Note: the PDK is modified. The flow below ran on ASAP7 with modified .lib files, in which the cells' delays, pin capacitances and power were randomly rescaled. The results are therefore not those of the original ASAP7. The other PDK files (.lef, .gds, wire RC) are unchanged.

`src/rtl/imm_encoder_if.sv`:
```
// Request/response bundle of the immediate encoder: opcode/value request in,
// 8-bit immediate field beats out, each side with its own valid/ready pair.
interface imm_encoder_if #(
    parameter int ERR_W = 8
);
    logic             i_valid;
    logic             o_ready;
    logic [3:0]       i_opcode;
    logic [15:0]      i_value;
    logic             o_valid;
    logic             i_ready;
    logic [7:0]       o_immField;
    logic             o_fits;
    logic             o_part;
    logic [ERR_W-1:0] o_errCount;

    modport master (
        output i_valid, i_opcode, i_value, i_ready,
        input  o_ready, o_valid, o_immField, o_fits, o_part, o_errCount
    );

    modport slave (
        input  i_valid, i_opcode, i_value, i_ready,
        output o_ready, o_valid, o_immField, o_fits, o_part, o_errCount
    );
endinterface

```
`src/rtl/imm_encoder.sv`:
```
// Inverse immediate generator: picks the opcode's immediate format, checks that
// the value round-trips, and emits the field through a one-deep output stage.
module imm_encoder #(
    parameter int ERR_W = 8
) (
    input  logic        i_clk,
    input  logic        i_rst,
    imm_encoder_if.slave bus
);

    typedef enum logic [1:0] {
        ST_IDLE = 2'd0,
        ST_ONE  = 2'd1,
        ST_HI   = 2'd2,
        ST_LO   = 2'd3
    } state_t;

    state_t             state_r;
    state_t             state_next_s;
    logic               ready_s;
    logic               accept_s;

    logic               do6_s;
    logic               do8_s;
    logic               sh_s;
    logic [15:0]        pre_s;
    logic [3:0]         msb_s;
    logic signed [15:0] top_s;
    logic [7:0]         field_s;
    logic               fits_s;
    logic               split_s;

    logic [7:0]         field_r;
    logic               fits_r;
    logic               part_r;
    logic [7:0]         lo_byte_r;
    logic [ERR_W-1:0]   err_cnt_r;

    // A value is representable when everything above the field's sign bit is sign copy.
    function automatic logic all_same(input logic [15:0] x);
        return (x == 16'h0000) || (x == 16'hFFFF);
    endfunction

    // Format decode, fit check and truncated field for the current request.
    always_comb begin
        do6_s   = ~bus.i_opcode[3] & ~bus.i_opcode[1];
        do8_s   = ~bus.i_opcode[2] & bus.i_opcode[1] & ~bus.i_opcode[0];
        sh_s    = ~bus.i_opcode[3];
        pre_s   = sh_s ? {bus.i_value[15], bus.i_value[15:1]} : bus.i_value;
        msb_s   = 4'd4;
        field_s = {3'b000, pre_s[4:0]};
        if (do8_s) begin
            msb_s   = 4'd7;
            field_s = pre_s[7:0];
        end else if (do6_s) begin
            msb_s   = 4'd5;
            field_s = {2'b00, pre_s[5:0]};
        end else begin
            msb_s   = 4'd4;
            field_s = {3'b000, pre_s[4:0]};
        end
        top_s   = $signed(pre_s) >>> msb_s;
        fits_s  = (~sh_s | ~bus.i_value[0]) & all_same(top_s);
        split_s = (bus.i_opcode == 4'b1010) & ~fits_s;
    end

    // Handshake and next-state logic; the high beat of a split blocks new requests.
    always_comb begin
        state_next_s = state_r;
        ready_s      = 1'b0;
        accept_s     = 1'b0;
        case (state_r)
            ST_IDLE: ready_s = 1'b1;
            ST_ONE:  ready_s = bus.i_ready;
            ST_LO:   ready_s = bus.i_ready;
            ST_HI:   ready_s = 1'b0;
            default: ready_s = 1'b0;
        endcase
        accept_s = bus.i_valid & ready_s;
        case (state_r)
            ST_IDLE: begin
                if (accept_s) begin
                    state_next_s = split_s ? ST_HI : ST_ONE;
                end else begin
                    state_next_s = ST_IDLE;
                end
            end
            ST_ONE, ST_LO: begin
                if (accept_s) begin
                    state_next_s = split_s ? ST_HI : ST_ONE;
                end else if (bus.i_ready) begin
                    state_next_s = ST_IDLE;
                end else begin
                    state_next_s = state_r;
                end
            end
            ST_HI: begin
                if (bus.i_ready) begin
                    state_next_s = ST_LO;
                end else begin
                    state_next_s = ST_HI;
                end
            end
            default: state_next_s = ST_IDLE;
        endcase
    end

    // State register.
    always_ff @(posedge i_clk) begin
        if (i_rst) begin
            state_r <= ST_IDLE;
        end else begin
            state_r <= state_next_s;
        end
    end

    // Output beat registers, pending low byte and saturating misfit counter.
    always_ff @(posedge i_clk) begin
        if (i_rst) begin
            field_r   <= 8'h00;
            fits_r    <= 1'b0;
            part_r    <= 1'b0;
            lo_byte_r <= 8'h00;
            err_cnt_r <= {ERR_W{1'b0}};
        end else begin
            if (accept_s) begin
                if (split_s) begin
                    field_r   <= bus.i_value[15:8];
                    fits_r    <= 1'b1;
                    part_r    <= 1'b1;
                    lo_byte_r <= bus.i_value[7:0];
                end else begin
                    field_r <= field_s;
                    fits_r  <= fits_s;
                    part_r  <= 1'b0;
                end
            end else if ((state_r == ST_HI) && bus.i_ready) begin
                field_r <= lo_byte_r;
                fits_r  <= 1'b1;
                part_r  <= 1'b0;
            end
            if (accept_s && !fits_s && !split_s && (err_cnt_r != {ERR_W{1'b1}})) begin
                err_cnt_r <= err_cnt_r + {{(ERR_W-1){1'b0}}, 1'b1};
            end
        end
    end

    assign bus.o_ready    = ready_s;
    assign bus.o_valid    = (state_r != ST_IDLE);
    assign bus.o_immField = field_r;
    assign bus.o_fits     = fits_r;
    assign bus.o_part     = part_r;
    assign bus.o_errCount = err_cnt_r;

endmodule

```
`src/flat_wrapper.sv`:
```
// flat-port wrapper written by rule: the top's interface ports become plain ports
module imm_encoder_flat 
#(
    parameter int ERR_W = 8
)
  (i_clk, i_rst, bus_i_valid, bus_i_opcode, bus_i_value, bus_i_ready, bus_o_ready, bus_o_valid, bus_o_immField, bus_o_fits, bus_o_part, bus_o_errCount);
  imm_encoder_if #(.ERR_W(ERR_W)) bus_i ();
  input  logic i_clk;
  input  logic i_rst;
  input wire logic [$bits(bus_i.i_valid)-1:0] bus_i_valid;
  input wire logic [$bits(bus_i.i_opcode)-1:0] bus_i_opcode;
  input wire logic [$bits(bus_i.i_value)-1:0] bus_i_value;
  input wire logic [$bits(bus_i.i_ready)-1:0] bus_i_ready;
  output wire logic [$bits(bus_i.o_ready)-1:0] bus_o_ready;
  output wire logic [$bits(bus_i.o_valid)-1:0] bus_o_valid;
  output wire logic [$bits(bus_i.o_immField)-1:0] bus_o_immField;
  output wire logic [$bits(bus_i.o_fits)-1:0] bus_o_fits;
  output wire logic [$bits(bus_i.o_part)-1:0] bus_o_part;
  output wire logic [$bits(bus_i.o_errCount)-1:0] bus_o_errCount;
  assign bus_i.i_valid = bus_i_valid;
  assign bus_i.i_opcode = bus_i_opcode;
  assign bus_i.i_value = bus_i_value;
  assign bus_i.i_ready = bus_i_ready;
  assign bus_o_ready = bus_i.o_ready;
  assign bus_o_valid = bus_i.o_valid;
  assign bus_o_immField = bus_i.o_immField;
  assign bus_o_fits = bus_i.o_fits;
  assign bus_o_part = bus_i.o_part;
  assign bus_o_errCount = bus_i.o_errCount;
  imm_encoder #(.ERR_W(ERR_W)) u_core (.i_clk(i_clk), .i_rst(i_rst), .bus(bus_i));
endmodule
```
`config.mk`:
```
export PLATFORM = asap7
export DESIGN_NAME = imm_encoder_flat
export DESIGN_NICKNAME = d
export VERILOG_FILES = /design/src/rtl/imm_encoder_if.sv /design/src/rtl/imm_encoder.sv /design/src/flat_wrapper.sv
export SDC_FILE = /design/constraint.sdc
export NUM_CORES = 1
export LEC_CHECK = 0
export BUFFER_PORTS_ARGS = -buffer_cell BUFx2_ASAP7_75t_R
export CAP_MARGIN = 20
export CELL_PAD_IN_SITES_DETAIL_PLACEMENT = 1
export CELL_PAD_IN_SITES_GLOBAL_PLACEMENT = 1
export CORE_MARGIN = 1
export CORE_UTILIZATION = 49
export CORNER = TC
export CTS_CLUSTER_SIZE = 40
export DETAILED_ROUTE_END_ITERATION = 16
export HOLD_SLACK_MARGIN = 8.0
export PLACE_DENSITY = 0.95
export REMOVE_ABC_BUFFERS = 1
export SLEW_MARGIN = 30
export SYNTH_ARGS = -nofsm -noshare
export SYNTH_HDL_FRONTEND = slang
export SYNTH_SLANG_ARGS = --single-unit
export TC_NLDM_LIB_FILES = /design/modified/asap7sc7p5t_AO_RVT_TT_nldm_211120.lib /design/modified/asap7sc7p5t_INVBUF_RVT_TT_nldm_220122.lib /design/modified/asap7sc7p5t_OA_RVT_TT_nldm_211120.lib /design/modified/asap7sc7p5t_SIMPLE_RVT_TT_nldm_211120.lib /design/modified/asap7sc7p5t_SEQ_RVT_TT_nldm_220123.lib
```
`constraint.sdc`:
```
# times in ps, capacitances in fF
create_clock -name i_clk -period 820 [get_ports i_clk]
set_input_delay 123 -clock i_clk [delete_from_list [all_inputs] [get_ports i_clk]]
set_output_delay 123 -clock i_clk [all_outputs]
set_load 2 [all_outputs]
```
`asap7_excerpts/config.mk`:
```
# Some lines of asap7/config.mk
# A value set with ?= is a default, which the design's own settings replace.
export DONT_USE_CELLS          = *x1p*_ASAP7* *xp*_ASAP7*
export DONT_USE_CELLS          += SDF* ICG*
export IO_PLACER_H             ?= M4
export IO_PLACER_V             ?= M5
export PLACE_DENSITY ?= 0.60
export MIN_ROUTING_LAYER       ?= M2
export MIN_CLK_ROUTING_LAYER   ?= M4
export MAX_ROUTING_LAYER       ?= M7
```
`asap7_excerpts/tech.lef`:
```
# Some lines of asap7/lef/asap7_tech_1x_201209.lef
LAYER M2
  TYPE ROUTING ;
  DIRECTION HORIZONTAL ;
  WIDTH 0.018 ;
  PITCH 0.045 0.036 ;
END M2
LAYER M3
  TYPE ROUTING ;
  DIRECTION VERTICAL ;
  PITCH 0.036 ;
  WIDTH 0.018 ;
END M3
LAYER M4
  TYPE ROUTING ;
  DIRECTION HORIZONTAL ;
  PITCH 0.048 ;
  WIDTH 0.024 ;
END M4
LAYER M5
  TYPE ROUTING ;
  DIRECTION VERTICAL ;
  PITCH 0.048 ;
  WIDTH 0.024 ;
END M5
LAYER M6
  TYPE ROUTING ;
  DIRECTION HORIZONTAL ;
  PITCH 0.064 ;
  WIDTH 0.032 ;
END M6
LAYER M7
  TYPE ROUTING ;
  DIRECTION VERTICAL ;
  PITCH 0.064 ;
  WIDTH 0.032 ;
  TYPE ROUTING ;
  DIRECTION VERTICAL ;
END M7
# Some lines of asap7/lef/asap7sc7p5t_28_R_1x_220121a.lef
SITE asap7sc7p5t
  CLASS CORE ;
  SIZE 0.054 BY 0.270 ;
END asap7sc7p5t
```
`asap7_excerpts/setRC.tcl`:
```
# Some lines of asap7/setRC.tcl
# Resistance in kohm and capacitance in fF, per um of wire. Final timing uses extracted values instead.
set_layer_rc -layer M2 -resistance 4.62311E-02 -capacitance 1.84542E-01
set_layer_rc -layer M3 -resistance 3.63251E-02 -capacitance 1.53955E-01
set_layer_rc -layer M4 -resistance 2.03083E-02 -capacitance 1.89434E-01
set_layer_rc -layer M5 -resistance 1.93005E-02 -capacitance 1.71593E-01
set_layer_rc -layer M6 -resistance 1.18619E-02 -capacitance 1.76146E-01
set_layer_rc -layer M7 -resistance 1.25311E-02 -capacitance 1.47030E-01
set_wire_rc -signal -resistance 3.23151E-02 -capacitance 1.73323E-01
set_wire_rc -clock -resistance 5.13971E-02 -capacitance 1.44549E-01
```
`asap7_excerpts/modified/cells.lib`:
```
/* Modified .lib (not the original ASAP7 values) */
/* Excerpt of the modified library that the flow read. It holds, for a selection of cell families,
   the type with the most instances after synthesis of run 1. It also covers part of the worst setup
   path after synthesis of run 1. Delay tables are given for some arcs of that path, cut to the rows
   and columns near its slews and loads. Where several tables fit an arc's edges, the slowest sets
   its delay; tables that set no delay on this path are left out. Further tables are examples, with
   their first few index points only. Units and nominal conditions, the same in each file, are given
   once. Everything else is left out. */
/* /design/modified/asap7sc7p5t_AO_RVT_TT_nldm_211120.lib (modified) */
library (asap7sc7p5t_AO_RVT_TT_nldm_211120) {
  delay_model : table_lookup;
  capacitive_load_unit (1,ff);
  leakage_power_unit : "1pW";
  time_unit : "1ps";
  voltage_unit : "1V";
  nom_voltage : 0.7;
  lu_table_template (delay_template_7x7_x1) {
    variable_1 : input_net_transition;
    variable_2 : total_output_net_capacitance;
  }
  cell (AO211x2_ASAP7_75t_R) {
    area : 0.23328;
    pin (Y) {
      direction : output;
      function : "(A1 * A2) + (B) + (C)";
      timing () {
        related_pin : "C";
        timing_sense : positive_unate;
        timing_type : combinational;
        when : "(A1 * !A2 * !B)";
        cell_fall (delay_template_7x7_x1) {
          index_1 ("5, 10");
          index_2 ("1.44, 2.88, 5.76");
          values ( \
            "26.0593, 30.0506, 36.6464", \
            "27.4886, 31.4723, 38.0689" \
          );
        }
      }
    }
    pin (A1) {
      direction : input;
      capacitance : 1.3027;
    }
    pin (A2) {
      direction : input;
      capacitance : 1.22744;
    }
    pin (B) {
      direction : input;
      capacitance : 1.18099;
    }
    pin (C) {
      direction : input;
      capacitance : 1.23821;
    }
  }
  cell (AO21x1_ASAP7_75t_R) {
    area : 0.08748;
    leakage_power () {
      value : 98.2797;
    }
    pin (Y) {
      direction : output;
      function : "(A1 * A2) + (B)";
    }
    pin (A1) {
      direction : input;
      capacitance : 0.800676;
    }
    pin (A2) {
      direction : input;
      capacitance : 0.820829;
    }
    pin (B) {
      direction : input;
      capacitance : 0.821861;
    }
  }
}
/* /design/modified/asap7sc7p5t_INVBUF_RVT_TT_nldm_220122.lib (modified) */
library (asap7sc7p5t_INVBUF_RVT_TT_nldm_211120) {
  lu_table_template (delay_template_7x7_x1) {
    variable_1 : input_net_transition;
    variable_2 : total_output_net_capacitance;
  }
  cell (BUFx12f_ASAP7_75t_R) {
    area : 0.26244;
    pin (Y) {
      direction : output;
      function : "A";
      timing () {
        related_pin : "A";
        timing_sense : positive_unate;
        timing_type : combinational;
        cell_fall (delay_template_7x7_x1) {
          index_1 ("10, 20, 40, 80");
          index_2 ("5.76, 11.52");
          values ( \
            "20.296, 22.9469", \
            "24.2172, 26.8584", \
            "30.8995, 33.6279", \
            "40.0491, 43.0003" \
          );
        }
      }
    }
    pin (A) {
      direction : input;
      capacitance : 2.48345;
    }
  }
  cell (BUFx2_ASAP7_75t_R) {
    area : 0.0729;
    leakage_power () {
      value : 158.254;
    }
    pin (Y) {
      direction : output;
      function : "A";
    }
    pin (A) {
      direction : input;
      capacitance : 0.566336;
    }
  }
  cell (INVx1_ASAP7_75t_R) {
    area : 0.04374;
    leakage_power () {
      value : 52.6936;
    }
    pin (Y) {
      direction : output;
      function : "!A";
      timing () {
        related_pin : "A";
        timing_sense : negative_unate;
        timing_type : combinational;
        cell_rise (delay_template_7x7_x1) {
          index_1 ("5, 10, 20");
          index_2 ("0.72, 1.44, 2.88");
          values ( \
            "7.59787, 10.8254, 17.1331", \
            "9.5693, 12.7775, 19.0442", \
            "12.7525, 16.7955, 23.2811" \
          );
        }
      }
    }
    pin (A) {
      direction : input;
      capacitance : 0.886497;
    }
  }
}
/* /design/modified/asap7sc7p5t_OA_RVT_TT_nldm_211120.lib (modified) */
library (asap7sc7p5t_OA_RVT_TT_nldm_211120) {
  lu_table_template (delay_template_7x7_x1) {
    variable_1 : input_net_transition;
    variable_2 : total_output_net_capacitance;
  }
  power_lut_template (power_template_7x7_x1) {
    variable_1 : input_transition_time;
    variable_2 : total_output_net_capacitance;
  }
  cell (OA21x2_ASAP7_75t_R) {
    area : 0.10206;
    leakage_power () {
      value : 135.145;
    }
    pin (Y) {
      direction : output;
      function : "(A1 * B) + (A2 * B)";
      timing () {
        related_pin : "A1";
        timing_sense : positive_unate;
        timing_type : combinational;
        cell_rise (delay_template_7x7_x1) {
          index_1 ("5, 10");
          index_2 ("1.44, 2.88, 5.76");
          values ( \
            "14.5141, 17.0518, 21.4563", \
            "15.5606, 18.0966, 22.4957" \
          );
        }
      }
      internal_power () {
        related_pin : "B";
        when : "(!A1 * A2)";
        rise_power (power_template_7x7_x1) {
          index_1 ("5, 10");
          index_2 ("1.44, 2.88, 5.76");
          values ( \
            "0.147604, 0.154736, 0.161973", \
            "0.144457, 0.151375, 0.158796" \
          );
        }
      }
    }
    pin (A1) {
      direction : input;
      capacitance : 0.610152;
    }
    pin (A2) {
      direction : input;
      capacitance : 0.64338;
    }
    pin (B) {
      direction : input;
      capacitance : 0.629919;
    }
  }
}
/* /design/modified/asap7sc7p5t_SIMPLE_RVT_TT_nldm_211120.lib (modified) */
library (asap7sc7p5t_SIMPLE_RVT_TT_nldm_211120) {
  lu_table_template (delay_template_7x7_x1) {
    variable_1 : input_net_transition;
    variable_2 : total_output_net_capacitance;
  }
  power_lut_template (power_template_7x7_x1) {
    variable_1 : input_transition_time;
    variable_2 : total_output_net_capacitance;
  }
  cell (AND3x1_ASAP7_75t_R) {
    area : 0.08748;
    leakage_power () {
      value : 89.6764;
    }
    pin (Y) {
      direction : output;
      function : "(A * B * C)";
    }
    pin (A) {
      direction : input;
      capacitance : 0.619243;
    }
    pin (B) {
      direction : input;
      capacitance : 0.580666;
    }
    pin (C) {
      direction : input;
      capacitance : 0.579904;
    }
  }
  cell (AND3x2_ASAP7_75t_R) {
    area : 0.10206;
    pin (Y) {
      direction : output;
      function : "(A * B * C)";
      timing () {
        related_pin : "B";
        timing_sense : positive_unate;
        timing_type : combinational;
        cell_rise (delay_template_7x7_x1) {
          index_1 ("10, 20");
          index_2 ("1.44, 2.88");
          values ( \
            "29.6407, 33.9563", \
            "32.0083, 36.3056" \
          );
        }
      }
    }
    pin (A) {
      direction : input;
      capacitance : 0.619981;
    }
    pin (B) {
      direction : input;
      capacitance : 0.578345;
    }
    pin (C) {
      direction : input;
      capacitance : 0.61332;
    }
  }
  cell (NAND2x1_ASAP7_75t_R) {
    area : 0.08748;
    leakage_power () {
      value : 57.4784;
    }
    pin (Y) {
      direction : output;
      function : "(!A) + (!B)";
      internal_power () {
        related_pin : "B";
        rise_power (power_template_7x7_x1) {
          index_1 ("5, 10");
          index_2 ("0.72, 1.44");
          values ( \
            "0.178383, 0.185479", \
            "0.171366, 0.176925" \
          );
        }
      }
    }
    pin (A) {
      direction : input;
      capacitance : 1.31694;
    }
    pin (B) {
      direction : input;
      capacitance : 1.31714;
    }
  }
  cell (NAND2x2_ASAP7_75t_R) {
    area : 0.1458;
    pin (Y) {
      direction : output;
      function : "(!A) + (!B)";
      timing () {
        related_pin : "A";
        timing_sense : negative_unate;
        timing_type : combinational;
        cell_rise (delay_template_7x7_x1) {
          index_1 ("10, 20, 40");
          index_2 ("1.44, 2.88, 5.76");
          values ( \
            "12.6016, 15.746, 21.9345", \
            "16.4284, 19.6245, 25.7627", \
            "22.2499, 26.5476, 33.6904" \
          );
        }
      }
    }
    pin (A) {
      direction : input;
      capacitance : 2.55633;
    }
    pin (B) {
      direction : input;
      capacitance : 2.71256;
    }
  }
  cell (NOR2x1_ASAP7_75t_R) {
    area : 0.08748;
    leakage_power () {
      value : 82.0628;
    }
    pin (Y) {
      direction : output;
      function : "(!A * !B)";
      timing () {
        related_pin : "A";
        timing_sense : negative_unate;
        timing_type : combinational;
        cell_rise (delay_template_7x7_x1) {
          index_1 ("5, 10");
          index_2 ("0.72, 1.44, 2.88");
          values ( \
            "7.59685, 9.89336, 14.4175", \
            "8.8276, 11.1422, 15.6899" \
          );
        }
      }
    }
    pin (A) {
      direction : input;
      capacitance : 1.08147;
    }
    pin (B) {
      direction : input;
      capacitance : 1.09855;
    }
  }
  cell (OR3x1_ASAP7_75t_R) {
    area : 0.08748;
    leakage_power () {
      value : 73.102;
    }
    pin (Y) {
      direction : output;
      function : "(A) + (B) + (C)";
    }
    pin (A) {
      direction : input;
      capacitance : 0.786707;
    }
    pin (B) {
      direction : input;
      capacitance : 0.735572;
    }
    pin (C) {
      direction : input;
      capacitance : 0.735953;
    }
  }
  cell (OR4x1_ASAP7_75t_R) {
    area : 0.10206;
    pin (Y) {
      direction : output;
      function : "(A) + (B) + (C) + (D)";
      timing () {
        related_pin : "B";
        timing_sense : positive_unate;
        timing_type : combinational;
        cell_fall (delay_template_7x7_x1) {
          index_1 ("5, 10, 20, 40");
          index_2 ("0.72, 1.44");
          values ( \
            "26.0969, 29.1888", \
            "26.87, 29.9698", \
            "28.5276, 31.6192", \
            "32.0544, 35.1356" \
          );
        }
      }
    }
    pin (A) {
      direction : input;
      capacitance : 0.792913;
    }
    pin (B) {
      direction : input;
      capacitance : 0.733967;
    }
    pin (C) {
      direction : input;
      capacitance : 0.728543;
    }
    pin (D) {
      direction : input;
      capacitance : 0.754419;
    }
  }
  cell (OR5x1_ASAP7_75t_R) {
    area : 0.11664;
    pin (Y) {
      direction : output;
      function : "(A) + (B) + (C) + (D) + (E)";
      timing () {
        related_pin : "C";
        timing_sense : positive_unate;
        timing_type : combinational;
        cell_fall (delay_template_7x7_x1) {
          index_1 ("10, 20");
          index_2 ("0.72, 1.44, 2.88");
          values ( \
            "33.5401, 36.9773, 42.5027", \
            "35.083, 38.5311, 44.0623" \
          );
        }
      }
    }
    pin (A) {
      direction : input;
      capacitance : 0.687159;
    }
    pin (B) {
      direction : input;
      capacitance : 0.624657;
    }
    pin (C) {
      direction : input;
      capacitance : 0.622448;
    }
    pin (D) {
      direction : input;
      capacitance : 0.623286;
    }
    pin (E) {
      direction : input;
      capacitance : 0.672906;
    }
  }
}
/* /design/modified/asap7sc7p5t_SEQ_RVT_TT_nldm_220123.lib (modified) */
library (asap7sc7p5t_SEQ_RVT_TT_nldm_220123) {
  lu_table_template (delay_template_7x7) {
    variable_1 : input_net_transition;
    variable_2 : total_output_net_capacitance;
  }
  power_lut_template (passive_power_template_7x1) {
    variable_1 : input_transition_time;
  }
  cell (DFFHQNx1_ASAP7_75t_R) {
    area : 0.2916;
    leakage_power () {
      value : 174.6;
    }
    pin (QN) {
      direction : output;
      function : "IQN";
      timing () {
        related_pin : "CLK";
        timing_sense : non_unate;
        timing_type : rising_edge;
        cell_rise (delay_template_7x7) {
          index_1 ("5, 10, 20");
          index_2 ("0.72, 1.44, 2.88");
          values ( \
            "59.0759, 65.2157, 75.2156", \
            "61.2502, 67.397, 77.399", \
            "65.3557, 71.5042, 81.5051" \
          );
        }
      }
    }
    pin (CLK) {
      direction : input;
      capacitance : 0.678872;
      internal_power () {
        when : "(!D * !QN)";
        fall_power (passive_power_template_7x1) {
          index_1 ("5, 10");
          values ( \
            "0.321349, 0.319427" \
          );
        }
      }
    }
    pin (D) {
      direction : input;
      capacitance : 0.799115;
    }
    ff (IQN,IQNN) {
      clocked_on : "CLK";
      next_state : "!D";
    }
  }
}
```
# results with the modified .lib
# Yosys cells after proc, flatten, opt, wreduce, memory -nomap -nowiden
# Index checks and enable logic that the tools add are counted.
word_totals:
  regBits: 28
  output_inout_bits: 20
  word_cells: 62
op_classes:
  addsub: 1
  eq_ne: 7
  shift: 1
  muxes: 21
  bitwise_logic: 13
  n_reduce_logical: 13
ops:
  columns: ["cell", "count"]
  rows:
  - ["8-bit 2-to-1 mux", 4]
  - ["16-bit equality test, second input constant", 1]
  - ["16-bit logical NOT", 1]
  - ["16-bit by 3-bit >>> shifter with 16-bit output", 1]
  - ["15-bit 2-to-1 mux", 1]
  - ["2-bit 2-to-1 mux", 5]
  - ["8-bit by 1-bit adder with 8-bit output, second input constant", 1]
  - ["1-bit 2-to-1 mux", 8]
  - ["8-bit != test, second input constant", 1]
  - ["1-bit AND", 6]
  - ["6-bit 2-to-1 mux", 1]
  - ["1-bit inverter", 6]
  - ["2-bit one-hot mux with 3 select lines", 1]
  - ["2-bit equality test, second input constant", 2]
  - ["4-bit equality test, second input constant", 1]
  - ["1-bit logical AND", 4]
  - ["2-bit nonzero test", 2]
  - ["3-bit by 1-bit != test with 1-bit output, second input constant", 1]
  - ["1-bit one-hot mux with 3 select lines", 1]
  - ["2-bit by 1-bit equality test with 1-bit output, second input constant", 1]
  - ["1-bit logical NOT", 2]
  - ["2-bit logical NOT", 1]
  - ["2-bit AND reduction", 1]
  - ["2-bit OR reduction", 1]
  - ["2 further kinds", 2]

# Depth between registers and ports, before layout
# Gate-level depths: netlist of run 1.
depth:
  ltp_word: 13
  mapped_depth: 12

# Worst setup path before layout of run 1
# No wires, ideal clock.
synth_timing:
  kind: "input -> register"
  start: "input bus_i_opcode[3]"
  end: "register u_core.err_cnt_r[3] (netlist: u_core.bus.o_errCount[3])"
  setup_ps: 25.7
  t_arrival_ps: 452.2
  required_time_ps: 794.3
  setup_slack_ps: 342.1
  path_stages: 11
  path_buffers: 3
  cell_sequence: "BUFx6f -> BUFx12f -> AND2x4 -> AO211x2 -> AO32x1 -> OR4x1 -> OR5x1 -> AO33x2 -> BUFx12f -> NAND2x2 -> AND3x2"
synth_via:
  elab_chain_len: 13
synth_rtl:
  columns: ["element", "line", "text"]
  rows:
  - ["start, declared", "flat_wrapper.sv:11", "input wire logic [$bits(bus_i.i_opcode)-1:0] bus_i_opcode;"]
  - ["1-bit inverter", null, null]
  - ["1-bit AND", "imm_encoder.sv:46", "do6_s = ~bus.i_opcode[3] & ~bus.i_opcode[1];"]
  - ["1-bit 2-to-1 mux", "imm_encoder.sv:55", "end else if (do6_s) begin"]
  - ["2-bit 2-to-1 mux", "imm_encoder.sv:52", "if (do8_s) begin"]
  - ["16-bit by 3-bit >>> shifter with 16-bit output", "imm_encoder.sv:62", "top_s = $signed(pre_s) >>> msb_s;"]
  - ["16-bit equality test / 16-bit logical NOT (equally long branches)", "imm_encoder.sv:41", "return (x == 16'h0000) || (x == 16'hFFFF);"]
  - ["1-bit logical OR", "imm_encoder.sv:41", null]
  - ["1-bit AND", "imm_encoder.sv:63", "fits_s = (~sh_s | ~bus.i_value[0]) & all_same(top_s);"]
  - ["1-bit inverter", "imm_encoder.sv:64", "split_s = (bus.i_opcode == 4'b1010) & ~fits_s;"]
  - ["1-bit AND", "imm_encoder.sv:64", null]
  - ["1-bit logical NOT", "imm_encoder.sv:142", "if (accept_s && !fits_s && !split_s && (err_cnt_r != {ERR_W{1'b1}})) begin"]
  - ["1-bit logical AND * (2 in a row)", "imm_encoder.sv:142", null]
  - ["end signal, assigned", "imm_encoder.sv:124", "err_cnt_r <= {ERR_W{1'b0}};"]
  - ["end signal, assigned", "imm_encoder.sv:143", "err_cnt_r <= err_cnt_r + {{(ERR_W-1){1'b0}}, 1'b1};"]
  - ["end, declared", "imm_encoder.sv:37", "logic [ERR_W-1:0] err_cnt_r;"]
# Mark *: on every way between the ends. The rest lies on a longest branch, timed or not.
# A chain may end at the register's enable or synchronous reset.

# Final worst setup path of run 1
layout_timing:
  start: "input bus_i_opcode[3]"
  end: "register u_core.err_cnt_r[1] (netlist: u_core.bus.o_errCount[1])"
# The elaborated chain is that of the path after synthesis.

# The excerpt's cells in the synthesized netlist of run 1
synth_cell_usage:
  columns: ["lib_cell", "count", "area_um2"]
  rows:
  - ["INVx1", 31, 1.356]
  - ["DFFHQNx1", 28, 8.165]
  - ["NAND2x1", 20, 1.750]
  - ["OA21x2", 19, 1.939]
  - ["AO21x1", 18, 1.575]
  - ["BUFx2", 16, 1.166]
  - ["AND3x1", 15, 1.312]
  - ["OR3x1", 11, 0.962]
  - ["NOR2x1", 9, 0.787]
  - ["OR4x1", 6, 0.612]
  - ["AO211x2", 4, 0.933]
  - ["OR5x1", 4, 0.467]
  - ["AND3x2", 4, 0.408]
  - ["BUFx12f", 3, 0.787]
  - ["NAND2x2", 1, 0.146]
  - ["types not in the excerpt (29)", 106, 13.778]
  - ["all cells", 295, 36.144]

# Worst setup path after synthesis of run 1, arc by arc
# No wires, ideal clock.
synth_launch:
  kind: "input -> register"
  input_arrival_ps: 123.0
synth_arcs:
  columns: ["lib_cell", "pins", "edges", "input_slew_ps", "fanout", "load_cap_fF", "cell_delay_ps"]
  rows:
  - ["BUFx6f", "A -> Y", "fall -> fall", 0.0, 7, 9.94, 21.3]
  - ["BUFx12f", "A -> Y", "fall -> fall", 17.9, 10, 9.50, 25.1]
  - ["AND2x4", "B -> Y", "fall -> fall", 12.4, 2, 2.06, 20.3]
  - ["AO211x2", "C -> Y", "fall -> fall", 8.6, 2, 2.09, 28.9]
  - ["AO32x1", "B2 -> Y", "fall -> fall", 15.3, 2, 1.30, 39.7]
  - ["OR4x1", "B -> Y", "fall -> fall", 18.0, 2, 1.36, 30.9]
  - ["OR5x1", "C -> Y", "fall -> fall", 14.2, 1, 0.76, 34.4]
  - ["AO33x2", "B1 -> Y", "fall -> fall", 12.5, 4, 4.58, 55.2]
  - ["BUFx12f", "A -> Y", "fall -> fall", 29.9, 10, 11.35, 30.1]
  - ["NAND2x2", "A -> Y", "fall -> rise", 14.2, 2, 1.38, 14.1]
  - ["AND3x2", "B -> Y", "rise -> rise", 15.9, 1, 0.80, 29.1]
synth_capture:
  t_arrival_ps: 452.2
  required_time_ps: 794.3
  setup_slack_ps: 342.1

# results with the modified .lib
==> out/results.ini, run 1 <==
[status]
outcome=completed

[power_and_ir_drop]
ir_drop_mv=0.780
power_density_nw_per_um2=2310
power_leakage_nw=26.3

[clocking]
cts_root_buffer=BUFx2
cts_tree=built
clk_pin_slew_ps=69
ctsResizeCount=0
clock_sinks=28
clock_path_buffers=2
cts_max_level=1
cts_buffers=3
post_cts.repair.setup_buffers=0
cts_hold_buf=0
clk_latency_ps=66

[synthesis]
postSynthAreaPerCell_um2=0.123
synthCells=295
yosys_warnings=1
yosys.area.top_type=DFFHQNx1
async_reset_ff_frac=0
seq_area_frac_synth=0.226
syn_area_um2=36.1
ys_ff_latch=28
yosysTopAreaCellShare=0.226
ys_types=44
ys_top_cells_by_area=DFFHQNx1 (23%), OA21x2 (5.4%), NAND2x1 (4.8%)
ys.flop_type=DFFHQNx1

[die]
core_area_um2=71.4
num_rows=31
ios=44
die_y_um=10.6
initial_core_util=0.506
die_area_um2=112
die_w_um=10.6

[grt]
grt.total_usage=0.0920
use_m4=0.0192
grt.m3_usage=0.200
grt_pass1_wl_mm=1.36
grt_pass1_vias=2798
busiest_layer=M2
grt_max_degree=26
use_m2=0.204
grt_overflow=0

[hold_path]
hold_path.class=in -> reg

[sta]
fin_crit_ps=547
fin_tns_setup_ps=0
worst_pin_slew_ps=161
relSlewSlack=0.498
hold_violations=0
drv_slew=0
max_freq_ghz=1.83
min_period_over_period=0.668
setup_violations=0
skew_ps=8.43
grt_setup_unrepaired=false

[drt]
dr.pass1.iters=4
avgViaCountPerCell=7.73
wl_per_cell_um=2.23
drt_iter0_drc=57
drcViolationCount=0
ant_nets=0
wl_um=846
dr_total_vias=2936

[worst_setup_path]
max_stage_delay_ps=77
endpoint_kind=register
cp_data_arrival_time_ps=599
startpoint_type=input port
path_max_fanout=25
path_class=in -> reg
crit_chain=BUFx2, INVx4, AO21x1, AO32x1, OR4x1, OR5x1, AO33x2, NAND2x1, AND3x2
cp.required_ps=872
worst_path_max_delay_cell=AO33x2

[layout]
final_util=0.545
area_growth_pct=7.66
num_antenna_cells=0
fin_nets=343
layout-drive-gt1-share=0.390

[place]
port_buffers=43
place.gp.congestion=0.565
hpwlAfterDp_um=655

[job]
drv_cap=0

==> cells by family after synthesis <==
family	Yosys count	synth area share
and+or+nand+nor	108	0.293
AOI/OAI and AO/OA	103	0.369
DFF	28	0.226
buffers and inverters	56	0.112
==> layout by cell type (no fill, tap or decap), types with 9 or more instances in the layout <==
master,n
BUFx2,46
AND4x1,9
NOR2x1,9
DFFHQNx1,28
INVx1,31
OR3x1,11
OA21x2,19
AO21x1,18
NAND2x1,20
OA211x2,12
AND3x1,15
AND2x2,13
==> Yosys cell counts (9+ instances only) <==
| cell type | n |
|---|---|
| AND4x1 | 9 |
| AND3x1 | 15 |
| OA21x2 | 19 |
| OR3x1 | 11 |
| AND2x2 | 13 |
| DFFHQNx1 | 28 |
| BUFx2 | 16 |
| NAND2x1 | 20 |
| INVx1 | 31 |
| AO21x1 | 18 |
| OA211x2 | 12 |
| NOR2x1 | 9 |
==> layer usage <==
metal | wire length (um) | share of wire | vias to the layer above
M1 | - | - | 1134
M2 | 321 | 0.38 | 1585
M3 | 431 | 0.51 | 193
M4 | 68 | 0.080 | 24
M5 | 24 | 0.028 | 0
M6 | 0 | 0 | 0
M7 | 0 | 0 | -
==> state kept, by name, indices dropped and copies added (netlist names) <==
register,count
u_core.bus.o_errCount,8
u_core.bus.o_immField,8
u_core.lo_byte_r,8
u_core.state_r,2
u_core.bus.o_fits,1
u_core.bus.o_part,1
==> area by class of cell <==
class | count | area [um^2]
fillers | 539 | 32.5
repair buffers | 43 | 3.13
flip-flops and latches | 28 | 8.16
inverters | 32 | 1.44
multi-input cells | 211 | 23.9
clock buffers | 4 | 0.423
well taps | 62 | 1.81
==> report_power, final <==
part / switching, mW / internal [mW]
Sequential: 0.00182 / 0.0241
Clock: 0.0160 / 0.00901
Combinational: 0.0254 / 0.0134
==> critical path, delay by kind of cell <==
| kind | cells | cell delay [ps] |
|---|---|---|
| compound gates | 3 | 182 |
| buf+inv | 2 | 140 |
| simple gates | 4 | 136 |
==> worst paths after layout <==
kind / from / to / slack (ps) / depth (start not counted)
worst min register to register: u_core.bus.o_part$_SDFFE_PP0P_ / u_core.bus.o_part$_SDFFE_PP0P_ / 74 / 2
worst max-delay path: bus_i_opcode[3] / u_core.bus.o_errCount[1]$_SDFFE_PP0P_ / 273 / 9
worst max register to register: u_core.state_r[0]$_SDFFE_PP0P_ / u_core.lo_byte_r[6]$_SDFFE_PP0P_ / 409 / 7
worst min-delay path: bus_i_value[3] / u_core.lo_byte_r[3]$_SDFFE_PP0P_ / 68 / 2
==> metrics by stage <==
step	power (mW)	hold slack (ps)	cells	setup slack, ps	area [um^2]
detailed placement	0.0654	76.2	376	208	38.5
global route	0.0924	66.4	380	274	38.9
CTS	0.0898	66.4	380	285	38.9
global placement	0.0648	74.7	376	214	38.5
floorplan	0.0542	72.4	271	348	33.5
finish	0.0898	67.9	380	273	38.9
Note: power is estimated with default switching activity, not from simulation.
==> run 2: changes to the inputs <==
--- a/config.mk
+++ b/config.mk
@@ -10,12 +10,12 @@
 export CELL_PAD_IN_SITES_DETAIL_PLACEMENT = 1
 export CELL_PAD_IN_SITES_GLOBAL_PLACEMENT = 1
 export CORE_MARGIN = 1
-export CORE_UTILIZATION = 49
+export CORE_UTILIZATION = 45
 export CORNER = TC
 export CTS_CLUSTER_SIZE = 40
 export DETAILED_ROUTE_END_ITERATION = 16
 export HOLD_SLACK_MARGIN = 8.0
-export PLACE_DENSITY = 0.95
+export PLACE_DENSITY = 0.91
 export REMOVE_ABC_BUFFERS = 1
 export SLEW_MARGIN = 30
 export SYNTH_ARGS = -nofsm -noshare
==> constraint.sdc (replaced) <==
# times in ps, capacitances in fF
create_clock -name i_clk -period 538 [get_ports i_clk]
set_input_delay 80.7 -clock i_clk [delete_from_list [all_inputs] [get_ports i_clk]]
set_output_delay 80.7 -clock i_clk [all_outputs]
set_load 2 [all_outputs]
# results with the modified .lib
==> out/results.ini, run 2 (same netlist as run 1, synthesis figures left out) <==
[drt]
avgViaCountPerCell=7.84  ; was 7.73
ant_nets=0  ; unchanged
wl_per_cell_um=2.16  ; was 2.23 um
wl_um=840  ; was 846 um
dr_total_vias=3041  ; was 2936
drt_iter0_drc=88  ; was 57
dr.pass1.iters=4  ; unchanged
drcViolationCount=0  ; unchanged

[clocking]
clock_sinks=28  ; unchanged
clk_pin_slew_ps=67  ; was 69 ps
clock_path_buffers=2  ; unchanged
cts_hold_buf=0  ; unchanged
post_cts.repair.setup_buffers=0  ; unchanged
cts_max_level=1  ; unchanged
clk_latency_ps=65  ; was 66 ps
cts_buffers=3  ; unchanged
cts_root_buffer=BUFx2  ; unchanged
ctsResizeCount=0  ; unchanged
cts_tree=built  ; unchanged

[layout]
final_cells=388  ; was 380
final_common_cell=BUFx2  ; unchanged
final_util=0.512  ; was 0.545
fin_nets=350  ; was 343
stdcell_area_um2=39.4  ; was 38.9 um^2
final_cell_mix=BUFx2 (46), INVx1 (31), DFFHQNx1 (28)  ; unchanged
layout-drive-gt1-share=0.401  ; was 0.390
area_growth_pct=9.12  ; was 7.66%
num_antenna_cells=0  ; unchanged

[grt]
grt_max_degree=25  ; was 26
grt_overflow=0  ; unchanged
grt_pass1_wl_mm=1.36  ; about the same
grt.total_usage=0.0843  ; was 0.0920
grt_pass1_vias=2850  ; was 2798

[sta]
setup_violations=0  ; unchanged
min_period_over_period=0.828
fin_tns_setup_ps=0  ; unchanged
skew_ps=7.25  ; was 8.43 ps
grt_setup_unrepaired=false  ; unchanged
relSlewSlack=0.467  ; was 0.498
drv_slew=0  ; unchanged
fin_crit_ps=445
max_freq_ghz=2.25
worst_pin_slew_ps=171  ; was 161 ps
hold_violations=0  ; unchanged

[place]
postPlaceCellArea_um2=39.2  ; was 38.5 um^2
dp_cells=385  ; was 376
port_buffers=43  ; unchanged
hpwlAfterDp_um=655  ; about the same
place.gp.congestion=0.604  ; was 0.565

[die]
die_w_um=11.0  ; was 10.6 um
die_y_um=11.0  ; was 10.6 um
die_area_um2=120  ; was 112 um^2
core_area_um2=77.0  ; was 71.4 um^2
initial_core_util=0.470  ; was 0.506
ios=44  ; unchanged
num_rows=32  ; was 31

[power_and_ir_drop]
power_density_nw_per_um2=3260  ; was 2310 nW/um^2
power_leakage_nw=27.3  ; was 26.3 nW
ir_drop_mv=1.30  ; was 0.780 mV

[worst_setup_path]
cp.required_ps=587  ; was 872 ps
path_max_fanout=20  ; was 25
cp_data_arrival_time_ps=494  ; was 599 ps
startpoint_type=input port  ; unchanged
path_class=in -> reg  ; unchanged
endpoint_kind=register  ; unchanged

[job]
drv_cap=0  ; unchanged

[status]
outcome=completed  ; unchanged

[hold_path]
hold_path.class=in -> reg  ; unchanged

run 2: cell count changes in the layout (fill, tap and decap cells not counted), sizes merged:
cell / change
BUF: +6
run 2: critical path, cell delays in order:
cell and delay (ps):
BUFx2 44, INVx4 48, AO21x1 47, AO32x1 52, OR4x1 36, OR5x1 35, AO33x2 77, AO221x1 52
INVx1 13
run 2: per-stage QoR:
stage | hold WS (ps) | setup slack [ps] | power, mW
global route | 21.8 | 84.9 | 0.133
global placement | 74.2 | 29.4 | 0.0997
detailed placement | 75.5 | 23.7 | 0.101
CTS | 24.9 | 98.2 | 0.129
floorplan | 72.4 | 109 | 0.0826
finish | 24.9 | 92.8 | 0.128
run 2: layer usage:
layer | wire length (um) | global-route usage
M2 | 313 | 0.196
M3 | 418 | 0.174
M4 | 82 | 0.0176
M5 | 26 | 0.0176
M6 | 0 | 0
M7 | 0 | 0
run 2: worst paths after layout:
path	startpoint	to	slack [ps]	depth (start not counted)
worst min-delay path	bus_i_value[3]	u_core.lo_byte_r[3]$_SDFFE_PP0P_	25	2
worst max-delay path	bus_i_opcode[3]	u_core.bus.o_fits$_SDFFE_PP0P_	93	9
worst min register to register	u_core.bus.o_part$_SDFFE_PP0P_	u_core.bus.o_part$_SDFFE_PP0P_	74	2
worst max register to register	u_core.state_r[0]$_SDFFE_PP0P_	u_core.bus.o_errCount[4]$_SDFFE_PP0P_	124	7
run 2: power breakdown:
part	internal, mW	switching [mW]	total [mW]
clock network	0.00589	0.0231	0.0290
registers	0.0367	0.00273	0.0394
logic	0.0212	0.0388	0.0600
run 2: final cells by class:
class	count	area, um^2
clock buffers	3	0.219
fillers	558	37.5
inverters	32	1.44
multi-input cells	211	23.9
flip-flops and latches	28	8.16
well taps	64	1.87
repair buffers	50	3.81
==> run 3: changes to the inputs <==
==> constraint.sdc (replaced) <==
# times in ps, capacitances in fF
create_clock -name i_clk -period 440 [get_ports i_clk]
set_input_delay 66 -clock i_clk [delete_from_list [all_inputs] [get_ports i_clk]]
set_output_delay 66 -clock i_clk [all_outputs]
set_load 2 [all_outputs]
# results with the modified .lib
==> out/results.ini, run 3 (same netlist as run 1, synthesis figures left out) <==
[die]
die_area_um2=120  ; unchanged
core_area_um2=77.0  ; unchanged
initial_core_util=0.470  ; unchanged
num_rows=32  ; unchanged
ios=44  ; unchanged
die_w_um=11.0  ; unchanged
die_y_um=11.0  ; unchanged

[drt]
wl_per_cell_um=2.12  ; was 2.16 um
route.m3.wl_um=489  ; was 418 um
drt_iter0_drc=80  ; was 88
ant_nets=0  ; unchanged
dr_total_vias=3228  ; was 3041
dr_wl_m4_um=70  ; was 82 um
avgViaCountPerCell=7.37  ; was 7.84
wl_um=928  ; was 840 um
highest_layer=M5  ; unchanged
drcViolationCount=0  ; unchanged
wl_m2_um=329  ; was 313 um
dr.pass1.iters=4  ; unchanged

[status]
outcome=completed  ; unchanged

[layout]
area_growth_pct=21.2  ; was 9.12%
final_cell_mix=BUFx2 (50), BUFx3 (50), INVx1 (31)  ; was BUFx2 (46), INVx1 (31), DFFHQNx1 (28)
multi_input_comb_area_um2=23.9  ; unchanged
stdcell_area_um2=43.8  ; was 39.4 um^2
num_antenna_cells=0  ; unchanged
regArea_um2=8.16  ; unchanged
n_fill_cell=588  ; was 558
fin_nets=399  ; was 350
final_util=0.569  ; was 0.512
layout-drive-gt1-share=0.481  ; was 0.401
final_cells=438  ; was 388

[sta]
hold_violations=0  ; unchanged
fin_tns_setup_ps=0  ; unchanged
min_period_over_period=0.900
fin_crit_ps=396
whs_ps=11.0  ; was 24.9 ps
skew_ps=12.2  ; was 7.25 ps
grt_setup_unrepaired=false  ; unchanged
worst_pin_slew_ps=159  ; was 171 ps
setup_violations=0  ; unchanged
max_freq_ghz=2.52
relSlewSlack=0.502  ; was 0.467
drv_slew=0  ; unchanged
setup_ws_ps=43.8  ; was 92.8 ps

[hold_path]
hold_path.class=in -> reg  ; unchanged

[power_and_ir_drop]
swShare=0.492  ; was 0.503
p_sw_uw=85.6  ; was 64.6 uW
power_uw=174  ; was 128 uW
power_frac_comb=0.495  ; was 0.467
power_leakage_nw=34.2  ; was 27.3 nW
power_density_nw_per_um2=3970  ; was 3260 nW/um^2
clkPwrFrac=0.227  ; was 0.226
ir_drop_mv=1.68  ; was 1.30 mV
seq_power_share=0.278  ; was 0.307
p_int_uw=88.3  ; was 63.8 uW

[place]
postPlaceCellArea_um2=43.2  ; was 39.2 um^2
dp_cells=430  ; was 385
port_buffers=43  ; unchanged
post-place-ws_ps=-31.8  ; was 23.7 ps
hpwlAfterDp_um=752  ; was 655 um
place.gp.congestion=0.604  ; unchanged

[clocking]
clk_pin_slew_ps=70  ; was 67 ps
cts_max_level=1  ; unchanged
clock_path_buffers=2  ; unchanged
clk_latency_ps=71  ; was 65 ps
clock_sinks=28  ; unchanged
cts_tree=built  ; unchanged
cts_root_buffer=BUFx2  ; unchanged
cts_buffers=3  ; unchanged
ctsResizeCount=0  ; unchanged

[worst_setup_path]
path_class=in -> reg  ; unchanged
cp.required_ps=495  ; was 587 ps
cp_data_arrival_time_ps=451  ; was 494 ps
startpoint_type=input port  ; unchanged
path_max_fanout=11  ; was 20
endpoint_kind=register  ; unchanged

[grt]
grt_pass1_vias=3178  ; was 2850
grt_max_degree=22  ; was 25
grt.total_usage=0.0951  ; was 0.0843
grt_overflow=0  ; unchanged
grt_pass1_wl_mm=1.51  ; was 1.36 mm

[job]
drv_cap=0  ; unchanged

## run 3: cell types whose count changed in the layout (fill, tap and decap cells not counted), sizes merged
cell | before | now
BUF | 53 | 102
INV | 32 | 33
## run 3: area by class of cell
class                           instances  share of cell area
Tap cell                               64              0.0426
Inverter                               32              0.0330
Multi-Input combinational cell        211               0.547
Clock buffer                            3             0.00499
Timing Repair Buffer                   99               0.185
Clock inverter                          1             0.00166
Sequential cell                        28               0.186
## run 3: power groups by stage
stage	sequential (mW)	clock, mW	combinational [mW]
CTS	0.0483	0.0399	0.0854
finish	0.0483	0.0394	0.0862
floorplan	0.0496	0	0.0513
global route	0.0486	0.0415	0.0895
detailed placement	0.0501	0	0.0849
global placement	0.0500	0	0.0835
## run 3: critical path, stage by stage
cell,delay (ps)
BUFx2,33
BUFx6f,34
AND2x2,26
AO211x2,29
AO32x1,49
OR4x1,36
OR5x1,35
AO33x2,72
AO221x1,51
INVx1,13
## run 3: path summary, 6_finish.rpt
check                                                    start                                    end  slack, ps  cells after the start
worst max register to register  u_core.state_r[0]$_SDFFE_PP0P_  u_core.bus.o_immField[5]$_SDFFE_PP0P_         53                      8
worst min register to register  u_core.bus.o_part$_SDFFE_PP0P_         u_core.bus.o_part$_SDFFE_PP0P_         72                      2
worst min-delay path                            bus_i_value[4]       u_core.lo_byte_r[4]$_SDFFE_PP0P_         11                      2
worst max-delay path                           bus_i_opcode[3]         u_core.bus.o_fits$_SDFFE_PP0P_         44                     10
## run 3: timing repair
| item | in CTS | in global routing |
|---|---|---|
| hold buffers | 1 | 3 |
| setup buffers | 0 | 0 |
| hold endpoints to repair | 1 | 4 |
## run 3: metal layers
layer,up-vias,global-route usage
M7,-,0
M6,0,0
M5,0,0.0286
M4,40,0.0179
M3,191,0.209
M2,1751,0.201
M1,1246,-
